===== config.mk =====
export PLATFORM = ihp-sg13g2
export DESIGN_NAME = restoring_divider
export DESIGN_NICKNAME = d
export VERILOG_FILES = /design/src/rtl/divider_pkg.sv /design/src/rtl/full_adder.sv /design/src/rtl/sub_stage.sv /design/src/rtl/restoring_divider.sv
export SDC_FILE = /design/constraint.sdc
export NUM_CORES = 1
export LEC_CHECK = 0
export BUFFER_PORTS_ARGS = -buffer_cell sg13g2_buf_2
export CAP_MARGIN = 25
export CORE_MARGIN = 30
export CORE_UTILIZATION = 50
export DETAILED_ROUTE_END_ITERATION = 12
export GPL_ROUTABILITY_DRIVEN = 1
export PLACE_DENSITY = 0.77
export SYNTH_ARGS = -nofsm -noshare
export SYNTH_HDL_FRONTEND = slang
export SYNTH_SLANG_ARGS = --single-unit

===== constraint.sdc =====
create_clock -name clk -period 2.5 [get_ports clk]
set_input_delay 0.375 -clock clk [delete_from_list [all_inputs] [get_ports clk]]
set_output_delay 0.375 -clock clk [all_outputs]
set_load 0.1 [all_outputs]

===== src/rtl/divider_pkg.sv =====
// rtl/divider_pkg.sv - shared constants, state encoding and sizing helper for the divider
package divider_pkg;

  localparam int DIV_WIDTH = 32;

  typedef enum logic [1:0] {
    IDLE = 2'd0,
    RUN  = 2'd1,
    FIN  = 2'd2
  } div_state_e;

  // Iteration counter counts WIDTH-1 down to 0.
  function automatic int cnt_width(input int width);
    return (width > 2) ? $clog2(width) : 1;
  endfunction

  localparam int DIV_CNT_W = cnt_width(DIV_WIDTH);

endpackage


===== src/rtl/full_adder.sv =====
// rtl/full_adder.sv - single-bit full adder cell of the adder family
module full_adder (
  input  logic a,
  input  logic b,
  input  logic cin,
  output logic sum,
  output logic cout
);

  assign sum  = a ^ b ^ cin;
  assign cout = (a & b) | (a & cin) | (b & cin);

endmodule


===== src/rtl/sub_stage.sv =====
// rtl/sub_stage.sv - ripple subtractor a + ~b + 1 built from full_adder cells
module sub_stage #(
  parameter int N = 33
) (
  input  logic [N-1:0] a,
  input  logic [N-1:0] b,
  output logic [N-1:0] diff,
  output logic         borrow
);

  logic [N:0] carry;

  assign carry[0] = 1'b1;

  for (genvar i = 0; i < N; i++) begin : g_bit
    full_adder u_fa (
      .a    (a[i]),
      .b    (~b[i]),
      .cin  (carry[i]),
      .sum  (diff[i]),
      .cout (carry[i+1])
    );
  end

  // No carry out of the top bit means a < b.
  assign borrow = ~carry[N];

endmodule


===== src/rtl/restoring_divider.sv =====
// rtl/restoring_divider.sv - multi-cycle unsigned restoring divider, one quotient bit per clock
module restoring_divider
  import divider_pkg::*;
#(
  parameter int WIDTH = DIV_WIDTH
) (
  input  logic             clk,
  input  logic             rst_n,
  input  logic             start,
  input  logic [WIDTH-1:0] dividend,
  input  logic [WIDTH-1:0] divisor,
  output logic             busy,
  output logic             done,
  output logic [WIDTH-1:0] quotient,
  output logic [WIDTH-1:0] remainder,
  output logic             div_by_zero
);

  localparam int CW = cnt_width(WIDTH);

  div_state_e       state_q, state_d;
  logic [WIDTH-1:0] rem_q, rem_d;
  logic [WIDTH-1:0] q_q, q_d;
  logic [WIDTH-1:0] dvs_q, dvs_d;
  logic [CW-1:0]    count_q, count_d;
  logic             zero_q, zero_d;
  logic             busy_q, busy_d;
  logic             done_q, done_d;
  logic [WIDTH-1:0] quotient_q, quotient_d;
  logic [WIDTH-1:0] remainder_q, remainder_d;
  logic             dbz_q, dbz_d;

  logic [WIDTH:0]   trial_a;
  logic [WIDTH:0]   trial_diff;
  logic             trial_borrow;
  logic [WIDTH-1:0] rem_step;
  logic [WIDTH-1:0] q_step;

  // Partial remainder shifted left with the next dividend bit brought in.
  assign trial_a = {rem_q, q_q[WIDTH-1]};

  sub_stage #(.N(WIDTH + 1)) u_sub (
    .a      (trial_a),
    .b      ({1'b0, dvs_q}),
    .diff   (trial_diff),
    .borrow (trial_borrow)
  );

  assign rem_step = trial_borrow ? trial_a[WIDTH-1:0] : trial_diff[WIDTH-1:0];
  assign q_step   = {q_q[WIDTH-2:0], ~trial_borrow};

  always_comb begin
    state_d     = state_q;
    rem_d       = rem_q;
    q_d         = q_q;
    dvs_d       = dvs_q;
    count_d     = count_q;
    zero_d      = zero_q;
    busy_d      = busy_q;
    done_d      = done_q;
    quotient_d  = quotient_q;
    remainder_d = remainder_q;
    dbz_d       = dbz_q;

    case (state_q)
      IDLE, FIN: begin
        done_d  = 1'b0;
        state_d = IDLE;
        if (start) begin
          dvs_d   = divisor;
          zero_d  = (divisor == '0);
          q_d     = dividend;
          rem_d   = '0;
          count_d = (divisor == '0) ? '0 : CW'(WIDTH - 1);
          busy_d  = 1'b1;
          dbz_d   = 1'b0;
          state_d = RUN;
        end
      end
      RUN: begin
        if (zero_q) begin
          // Divide by zero resolves in a single cycle; q_q still holds the dividend.
          quotient_d  = '1;
          remainder_d = q_q;
          dbz_d       = 1'b1;
          done_d      = 1'b1;
          busy_d      = 1'b0;
          state_d     = FIN;
        end else begin
          rem_d   = rem_step;
          q_d     = q_step;
          count_d = count_q - 1'b1;
          if (count_q == '0) begin
            quotient_d  = q_step;
            remainder_d = rem_step;
            done_d      = 1'b1;
            busy_d      = 1'b0;
            state_d     = FIN;
          end
        end
      end
      default: begin
        state_d = IDLE;
        busy_d  = 1'b0;
        done_d  = 1'b0;
      end
    endcase
  end

  always_ff @(posedge clk or negedge rst_n) begin
    if (!rst_n) begin
      state_q     <= IDLE;
      rem_q       <= '0;
      q_q         <= '0;
      dvs_q       <= '0;
      count_q     <= '0;
      zero_q      <= 1'b0;
      busy_q      <= 1'b0;
      done_q      <= 1'b0;
      quotient_q  <= '0;
      remainder_q <= '0;
      dbz_q       <= 1'b0;
    end else begin
      state_q     <= state_d;
      rem_q       <= rem_d;
      q_q         <= q_d;
      dvs_q       <= dvs_d;
      count_q     <= count_d;
      zero_q      <= zero_d;
      busy_q      <= busy_d;
      done_q      <= done_d;
      quotient_q  <= quotient_d;
      remainder_q <= remainder_d;
      dbz_q       <= dbz_d;
    end
  end

  assign busy        = busy_q;
  assign done        = done_q;
  assign quotient    = quotient_q;
  assign remainder   = remainder_q;
  assign div_by_zero = dbz_q;

endmodule


==> results.md, run 1 <==
* DP HPWL at 31070 um
* XOR/XNOR Fraction of Synth Area at 5.011%
* Simple-gate area share of the yosys netlist at between 20% and 30%
* # clock sinks at 170
* Pin count of the biggest net entering global routing at 17
* Boundary Pins at 134
* Failing checks: fanout limit
* Worst Path Class, Setup: register to register
* First-pass GRT wire length at between 50000 and 60000 um
* Hold worst-path end: dvs_q[6]
* Status: complete, but fails checks
* Register area share after synthesis at 49.57%
* Final setup skew at 0.01493 ns
* Total Routed Length at about 39000 um
* Max incr delay on CP at between 0.2 and 0.25 ns
* Cell Area, Synth at 16800 um2
* Post-synthesis compound-gate area fraction at 14.56%
* Setup TNS at 0 ns
* Crit path DAT at between 2 and 3 ns
* Max-cap viol count at 0
* Net Count, Synth at approximately 1.1k
* # Taps at 0
* Via count at slightly above 8k
* Slowest CP cell: dfrbpq_1
* Crit end category: register
* Final Critical Period at approximately 2.5 ns
* Commonest cells after routing, fill and taps aside: dfrbpq_1, buf_1, nand2_1
* Critical R2R Launch: dvs_q[18]
* LEAKAGE at 949.7 nW
* Worst-skew pair later-pin latency at between 0.3 and 0.4 ns
* Longest Clk Path Bufs at 3
* Mux contribution to synthesized area at roughly 2.5%
* Yosys cell types at 36
* R2R setup slack at between 0.015 and 0.02 ns
* Reg-to-reg endpoint: remainder[10]
* Synthesized area per cell at ~16 um2
* Cts bufs inserted at 49
* Vias in the first global route at 8389
* Fillcell total at 1712
* Placer Congestion at 0.5295
* Overall routing resource usage at approximately 8.6%
* HP Class: primary input to register
* Final setup viols at 0
* Reg2Reg Depth at 16
* 1st-iter DRT viols at between 400 and 500
* Unrepaired setup endpoints after global routing: yes
* Initial Utilization at 50.63%
* Required time worst endpoint at approximately 2.7 ns
* Core area at approximately 33000 um2
* Chip Width at 243.3 um
* Drt wl/cell at 29.01 um
* Drt via density at roughly 6.2
* CP Max Fanout at 8
* PD cells at between 800 and 900 nW/um2
* CTS H-tree lvls at 5
* Largest family of logic cells by synthesized area: simple AND/OR/NAND/NOR gates
* Critical hold path startpoint: divisor[6]
* Post-Syn Instances at 1058
* Final hold violation count at 0
* Share of layout cells above drive strength 1 at about 18%
* Remaining DRCs at 0
* Slew of the pin with the lowest slew margin at slightly below 0.4 ns
* Initial antenna violation count at 0
* Hold Path Cell Cnt at 3
* Critical path cell sequence: nor2b_2, o21ai_1, a21o_1, o21ai_1, a221oi_1, a221oi_1, buf_2, o21ai_1, and4_1, a221oi_1, o21ai_1, buf_4, buf_8, nand2_1, xor2_1, a221oi_1
* Most common cell after layout, fill and taps aside: dfrbpq_1
* Worst slew margin at a little over four fifths
* IO Port Bufs at approximately 130
* Highest clock rate at about 400 MHz
* TritonCTS clock tree: built
* Final #Nets at 1395
* Full die area at 59190 um2
* CTS root buf: buf_8
* Max-slew violations at 0
* Max-fanout violation count at 1
* ANT cells at 0
* Maximum VDD drop at between 9000 and 10000 uV
* Area grow syn2layout at 20.01%
* GRT overflow at 0
* Cell Rows at 48
* DRT Pass-1 Iters at 4
* Die Y-Extent at about 240 um
* Final worst path period share at between 90% and 100%
* Synth warn at 1
* Remaining antenna violation count at 0
* Fin util at 60.76%
* Startpoint Class: register
* Flop and latch count out of synthesis at 170
* CTS clock-pin slew for the worst setup and hold paths at approximately 0.030 ns
## sequential cells by signal, summed over array words and instances (netlist names)
signal / cells
busy: 1
count_q: 5
div_by_zero: 1
dvs_q: 32
q_q: 32
quotient: 32
rem_q: 32
remainder: 32
state_q: 2
zero_q: 1
## how the worst max path moves through the flow
stage,from,slack [ns],to
global placement,dvs_q[10],0.12,remainder[4]
finish,dvs_q[18],0.02,remainder[10]
detailed placement,dvs_q[10],-0.01,remainder[29]
global route,dvs_q[18],-0.04,remainder[10]
floorplan,dvs_q[18],0.24,remainder[0]
CTS,dvs_q[20],0.01,remainder[29]
## stage by stage
stage / hold WS, ns / setup WS, ns / std cells / area, um2 / power (mW)
final: 0.1681 / 0.01552 / 1336 / 20160 / 16.95
after global routing: 0.1335 / -0.04423 / 1336 / 20160 / 17.78
after CTS: 0.1437 / 0.01060 / 1314 / 19910 / 16.66
after detailed placement: 0.2953 / -0.01385 / 1254 / 18350 / 13.77
after global placement: 0.2870 / 0.1215 / 1254 / 18350 / 13.59
after floorplan: 0.2747 / 0.2368 / 1058 / 16800 / 12.04
## Yosys cell counts (all sizes together)
master | n | area [um2]
mux2 | 23 | 417.3
a22oi | 3 | 32.55
nor4 | 8 | 87.09
o21ai | 116 | 1052
nand2b | 40 | 373.8
nor2 | 30 | 221.4
a21o | 12 | 152.4
nor3 | 36 | 341.1
xnor2 | 31 | 450.0
nand4 | 7 | 76.20
and3 | 1 | 12.70
a21oi | 68 | 627.8
a221oi | 40 | 580.6
dfrbpq | 170 | 8328
or4 | 2 | 29.03
or3 | 4 | 50.80
xor2 | 27 | 391.9
nand3b | 1 | 12.70
nand3 | 65 | 589.7
or2 | 4 | 36.29
buf | 80 | 731.2
inv | 56 | 304.8
nand2 | 165 | 1256
nor2b | 30 | 279.4
and4 | 2 | 29.03
and2 | 37 | 335.7
## report_power, final
group          internal (mW)  switching, mW  total [mW]
logic                   2.77           5.06        7.83
clock network           1.91          0.918        2.83
registers               5.56          0.734        6.30
## kinds of logic (layout without fill, tap and decap cells)
group,Yosys count,after routing
AO/OA/AOI/OAI,239,239
XOR/XNOR,58,58
buffers and inverters,136,414
flip-flops,170,170
multiplexers,23,23
AND/OR/NAND/NOR,432,432
## critical path: cells and delay by family, from the launching register on
| family | cells | cell delay (ns) |
|---|---|---|
| compound gates | 9 | 1.24 |
| buf+inv | 3 | 0.38 |
| simple gates | 3 | 0.36 |
| flops | 1 | 0.21 |
| xor+xnor | 1 | 0.13 |
## what timing repair did
action / CTS / global route
setup buffers: 1 / 22
endpoints found under the setup margin: 3 / 60
endpoints found under the hold margin: 0 / 0
hold buffers: 0 / 0
resized for setup: 0 / 25
cloned: 0 / 0
pin swaps: 1 / 20
## layout make-up
type | count | area, um2 | area share (%)
timing repair buffer | 299 | 2489 | 12.35
multi-input combinational | 752 | 7459 | 37.00
inverter | 56 | 308.4 | 1.530
clock inverter | 10 | 54.43 | 0.2700
sequential | 170 | 8346 | 41.40
clock buffer | 49 | 1504 | 7.460
## per-layer routing
layer	routed length, um	vias up	GRT usage [%]	share of wire (%)
Metal5	0	-	0	0
Metal4	1320	0	0.2291	3.4
Metal3	18010	203	14.72	46
Metal2	19420	3757	19.84	50
Metal1	-	4281	-	-
(Power assumes the default switching activity.)
==> inputs of run 2 (changes only) <==
- CORE_UTILIZATION: 50 -> 58
- PLACE_DENSITY: 0.77 -> 0.87
- clock period: 2.5 -> 2.6 ns (I/O delays scaled with it)
==> run 2 against run 1 <==
Against the previous run:
- the flow still finishes with violations (fanout limit)
- sequential power down 3.7%
- clock-buffer cell count unchanged
- final cell count down 2.2%
- critical path type unchanged
- critical endpoint is now remainder[1]
- highest routed layer unchanged
==> results.md, run 2 (synthesis results as in run 1) <==
* Required time worst endpoint at between 2 and 3 ns
* Post-Layout Cell Count at around 1.3k
* Max-slew violations at 0
* Slew of the pin with the lowest slew margin at between 0.3 and 0.4 ns
* Max-cap viol count at 0
* 1st-iter DRT viols at between 600 and 700
* CP Max Fanout at 8
* Vias in the first global route at 8341
* Fin util at a little over two thirds
* # clock sinks at 170
* Worst Path Class, Setup: register to register
* Max-fanout violation count at 1
* Total Routed Length at 38350 um
* Most common cell after layout, fill and taps aside: dfrbpq_1
* Cell Rows at 44
* Cts bufs inserted at 49
* Remaining DRCs at 0
* Hold worst-path end: dvs_q[11]
* Detail Route Metal4 WL at 1888 um
* Highest clock rate at 396.0 MHz
* Final setup viols at 0
* Final worst path period share at slightly below 100%
* Core area at approximately 28000 um2
* DP HPWL at ~30000 um
* Full die area at approximately 53000 um2
* Failing checks: fanout limit
* Placed cells at 1234
* Share of layout cells above drive strength 1 at 17.15%
* Setup TNS at 0 ns
* Pin count of the biggest net entering global routing at 17
* IO Port Bufs at ~130
* Critical R2R Launch: dvs_q[18]
* Drt wl/cell at just under 30 um
* Fillcell total at 1305
* Crit path DAT at approximately 2.8 ns
* TritonCTS clock tree: built
* Routed wl Metal3 at ~17000 um
* HP Class: primary input to register
* Crit end category: register
* Worst slew margin at a little over four fifths
* Reg2Reg Depth at 16
* Chip Width at 230.2 um
* Area grow syn2layout at 18.53%
* Status: complete, but fails checks
* Maximum VDD drop at 11990 uV
* Post-Place Setup Slack at about 0.038 ns
* GRT overflow at 0
* Worst setup margin at about 0.074 ns
* ANT cells at 0
* Final hold violation count at 0
* Boundary Pins at approximately 130
* Drt via density at around 6.4
* LEAKAGE at around 660 nW
* Commonest cells after routing, fill and taps aside: dfrbpq_1, nand2_1, buf_2
* CTS clock-pin slew for the worst setup and hold paths at 0.03 ns
* Die Y-Extent at about 230 um
* Final Critical Period at 2.526 ns
* Wl on Metal2 at 19050 um
* Placer Congestion at 0.5457
* Initial Utilization at between 50% and 60%
* # Taps at 0
* CTS root buf: buf_8
* DRT Pass-1 Iters at 4
* Final setup skew at around 0.018 ns
* Reg-to-reg endpoint: remainder[1]
* Longest Clk Path Bufs at 3
* PD cells at 808.5 nW/um2
* Startpoint Class: register
* Remaining antenna violation count at 0
* R2R setup slack at about 0.074 ns
* Overall routing resource usage at about a tenth
* CTS H-tree lvls at 5
* # hold bufs at CTS at 0
* Hold Path Cell Cnt at 3
* Worst-skew pair later-pin latency at approximately 0.38 ns
* First-pass GRT wire length at 57770 um
* Final #Nets at roughly 1.4k
* Critical hold path startpoint: divisor[11]
* Via count at 8331
* Initial antenna violation count at 0
run 2: cell types whose count changed in the layout (fill, tap and decap cells not counted), sizes merged:
cell	change
buf	-30
run 2: through the flow:
step	power (mW)	hold WS (ns)	cell area, um2
global route	16.89	0.1435	19910
detailed placement	13.12	0.2885	18210
CTS	15.90	0.1612	19770
global placement	12.93	0.2862	18210
finish	16.10	0.1818	19910
floorplan	11.58	0.2747	16800
run 2: critical path: stages, from the launching register on:
cell      delay, ns
dfrbpq_1       0.23
nor2b_2        0.13
o21ai_1        0.12
a21o_1         0.14
o21ai_1        0.09
a221oi_1       0.20
a221oi_1       0.13
buf_2          0.12
o21ai_1        0.15
and4_1         0.18
a221oi_1       0.06
o21ai_1        0.18
buf_4          0.17
buf_4          0.13
nand2_1        0.08
xor2_1         0.12
a221oi_1       0.16
run 2: cell type report:
cell class	count	area (um2)	share of cell area [%]
sequential	170	8332	41.84
multi-input combinational	752	7448	37.40
timing repair buffer	269	2264	11.37
clock buffer	49	1504	7.554
inverter	56	310.3	1.558
clock inverter	10	54.43	0.2733
run 2: metal layers:
metal,global-route usage [%],part of all wire [%],up-vias
Metal1,-,-,4221
Metal4,0.1510,4.9,0
Metal2,23.60,50,3837
Metal3,15.48,45,273
Metal5,0,0,-
run 2: repair_timing:
item / 4_1_cts / 5_1_grt
setup endpoints to repair: 0 / 65
resized for setup: 0 / 9
setup buffers: 0 / 13
run 2: how the worst max path moves through the flow:
stage	from	endpoint	cells after the start
2_1_floorplan	dvs_q[18]	remainder[0]	18
3_3_place_gp	dvs_q[18]	remainder[4]	15
3_5_place_dp	dvs_q[0]	remainder[28]	15
4_1_cts	dvs_q[0]	remainder[28]	15
5_1_grt	dvs_q[7]	remainder[13]	16
6_report	dvs_q[18]	remainder[1]	16
run 2: power breakdown:
part	internal, mW	switching, mW
Clock	1.84	0.862
Sequential	5.34	0.731
Combinational	2.57	4.76
==> inputs of run 3 (changes only) <==
- GPL_TIMING_DRIVEN: not set -> 0
==> run 3 against run 2 <==
Against the previous run:
- the flow finishes with violations (fanout limit, setup timing)
- die area is the same
- clock skew shrank 0.0095 ns
- hold slack lost 0.0014 ns
- largest cell class unchanged
==> results.md, run 3 (synthesis results as in run 1) <==
* Status: complete, but fails checks
* Failing checks: fanout limit, setup timing
* Max-cap viol count at 0
* Crit end category: register
* Final Cell Area at 21030 um2
* TritonCTS clock tree: built
* Pin count of the biggest net entering global routing at 17
* Detail Route Metal4 WL at around 3700 um
* Required time worst endpoint at about 2.8 ns
* Full die area at 52990 um2
* Remaining DRCs at 0
* GR Metal4 Demand/Resource at less than 1%
* CP Max Fanout at 8
* Remaining antenna violation count at 0
* IO Port Bufs at around 130
* Worst setup margin at -0.1456 ns
* Worst slew margin at between 80 and 90%
* CTS root buf: buf_8
* 1st-iter DRT viols at 929
* CTS clock-pin slew for the worst setup and hold paths at ~0.03 ns
* Final worst path period share at 105.6%
* Gr busiest metal: Metal2
* Final setup viols at between 50 and 60
* Sequential Area at around 8400 um2
* Setup TNS at -3.465 ns
* DRT Pass-1 Iters at 5
* CTS H-tree lvls at 5
* Max-slew violations at 0
* Crit path DAT at around 3 ns
* Most common cell after layout, fill and taps aside: buf_1
* Wl on Metal2 at around 22000 um
* ANT cells at 0
* Area grow syn2layout at 25.21%
* Core area at between 20000 and 30000 um2
* HP Class: primary input to register
* Total Routed Length at approximately 45000 um
* GR Util Metal3 at about 17%
* Cell Rows at 44
* Worst Path Class, Setup: register to register
* Placer Congestion at 0.5428
* Share of layout cells above drive strength 1 at about a fifth
* Metal2 Usage GRT at about 27%
* Drt via density at around 6.8
* Commonest cells after routing, fill and taps aside: buf_1, dfrbpq_1, buf_2
* Overall routing resource usage at between 10% and 20%
* Final hold violation count at 0
* Final #Nets at about 1.4k
* Via count at roughly 9.4k
* Vias in the first global route at slightly below 9k
* First-pass GRT wire length at approximately 65000 um
* Unrepaired setup endpoints after global routing: yes
* Post-DP Area at 18640 um2
* Highest clock rate at 364.2 MHz
* Worst-skew pair later-pin latency at approximately 0.38 ns
* Die Y-Extent at between 200 and 250 um
* Final Critical Period at 2.746 ns
* Fin util at 74.43%
* Cts bufs inserted at 49
* Max-fanout violation count at 1
* GRT overflow at 0
* Fillcell total at ~1.1k
* Multi-input logic area at 7503 um2
* # hold bufs at CTS at 0
* Boundary Pins at ~130
* Slew of the pin with the lowest slew margin at roughly 0.31 ns
* Initial Utilization at 59.44%
* Longest Clk Path Bufs at 3
* Startpoint Class: register
* # clock sinks at 170
* Chip Width at about 230 um
* Drt wl/cell at 32.58 um
* DP HPWL at 33000 um
* Routed wl Metal3 at between 15000 and 20000 um
* # Taps at 0
* Initial antenna violation count at 0
* Final setup skew at just over 0.008 ns
run 3: changes by cell type in the layout (fill, tap and decap cells not counted), sizes merged:
cell	previous run	this run
buf	318	397
run 3: layer usage:
layer	vias up	share of wire, %
Metal3	583	43
Metal5	-	0.086
Metal1	4397	-
Metal2	4375	49
Metal4	10	8.3
run 3: critical path: stages, from the launching register on:
cell and delay (ns):
dfrbpq_2 0.20, nand2b_2 0.12, a221oi_1 0.23, nor2_2 0.10
nand3b_1 0.18, buf_1 0.11, a21oi_2 0.10, a221oi_1 0.11
buf_4 0.11, o21ai_1 0.16, and4_1 0.20, a221oi_1 0.05
buf_4 0.10, o21ai_1 0.12, buf_8 0.13, buf_16 0.08
buf_16 0.07, buf_1 0.09, nand2_2 0.07, xor2_1 0.12
a221oi_1 0.14
run 3: path summary, 6_finish.rpt:
kind / slack, ns / start / to / cells past startpoint
worst max-delay path: -0.15 / dvs_q[1] / remainder[4] / 20
min in group asynchronous: 0.54 / rst_n / q_q[8] / 3
worst min-delay path: 0.18 / divisor[6] / dvs_q[6] / 3
max in group asynchronous: 1.45 / rst_n / rem_q[24] / 5
worst min register to register: 0.30 / rem_q[7] / rem_q[7] / 2
worst max register to register: -0.15 / dvs_q[1] / remainder[4] / 20
run 3: final cells by class:
cell class / count / area share, %
sequential: 170 / 39.71
multi-input combinational: 752 / 35.67
timing repair buffer: 273 / 12.28
clock buffer: 49 / 7.151
buffer: 75 / 3.476
inverter: 56 / 1.449
clock inverter: 10 / 0.2588
run 3: what timing repair did:
item                       CTS  global route
pin swaps                   30            58
setup endpoints to repair   62            64
setup buffers               39            20
resized for setup           29            35
cloned                       0             0
run 3: per-stage QoR:
step                hold slack (ns)  setup slack (ns)  instances
global placement             0.2730          -0.07884       1191
CTS                          0.1636          -0.03192       1372
global route                 0.1692           -0.2310       1385
floorplan                    0.2747            0.3368       1058
finish                       0.1805           -0.1456       1385
detailed placement           0.2805           -0.4829       1278
Power of run 3 is left out: the tool's default activity adds up to more than one toggle a clock period on the data nets, which glitch-free logic cannot reach.
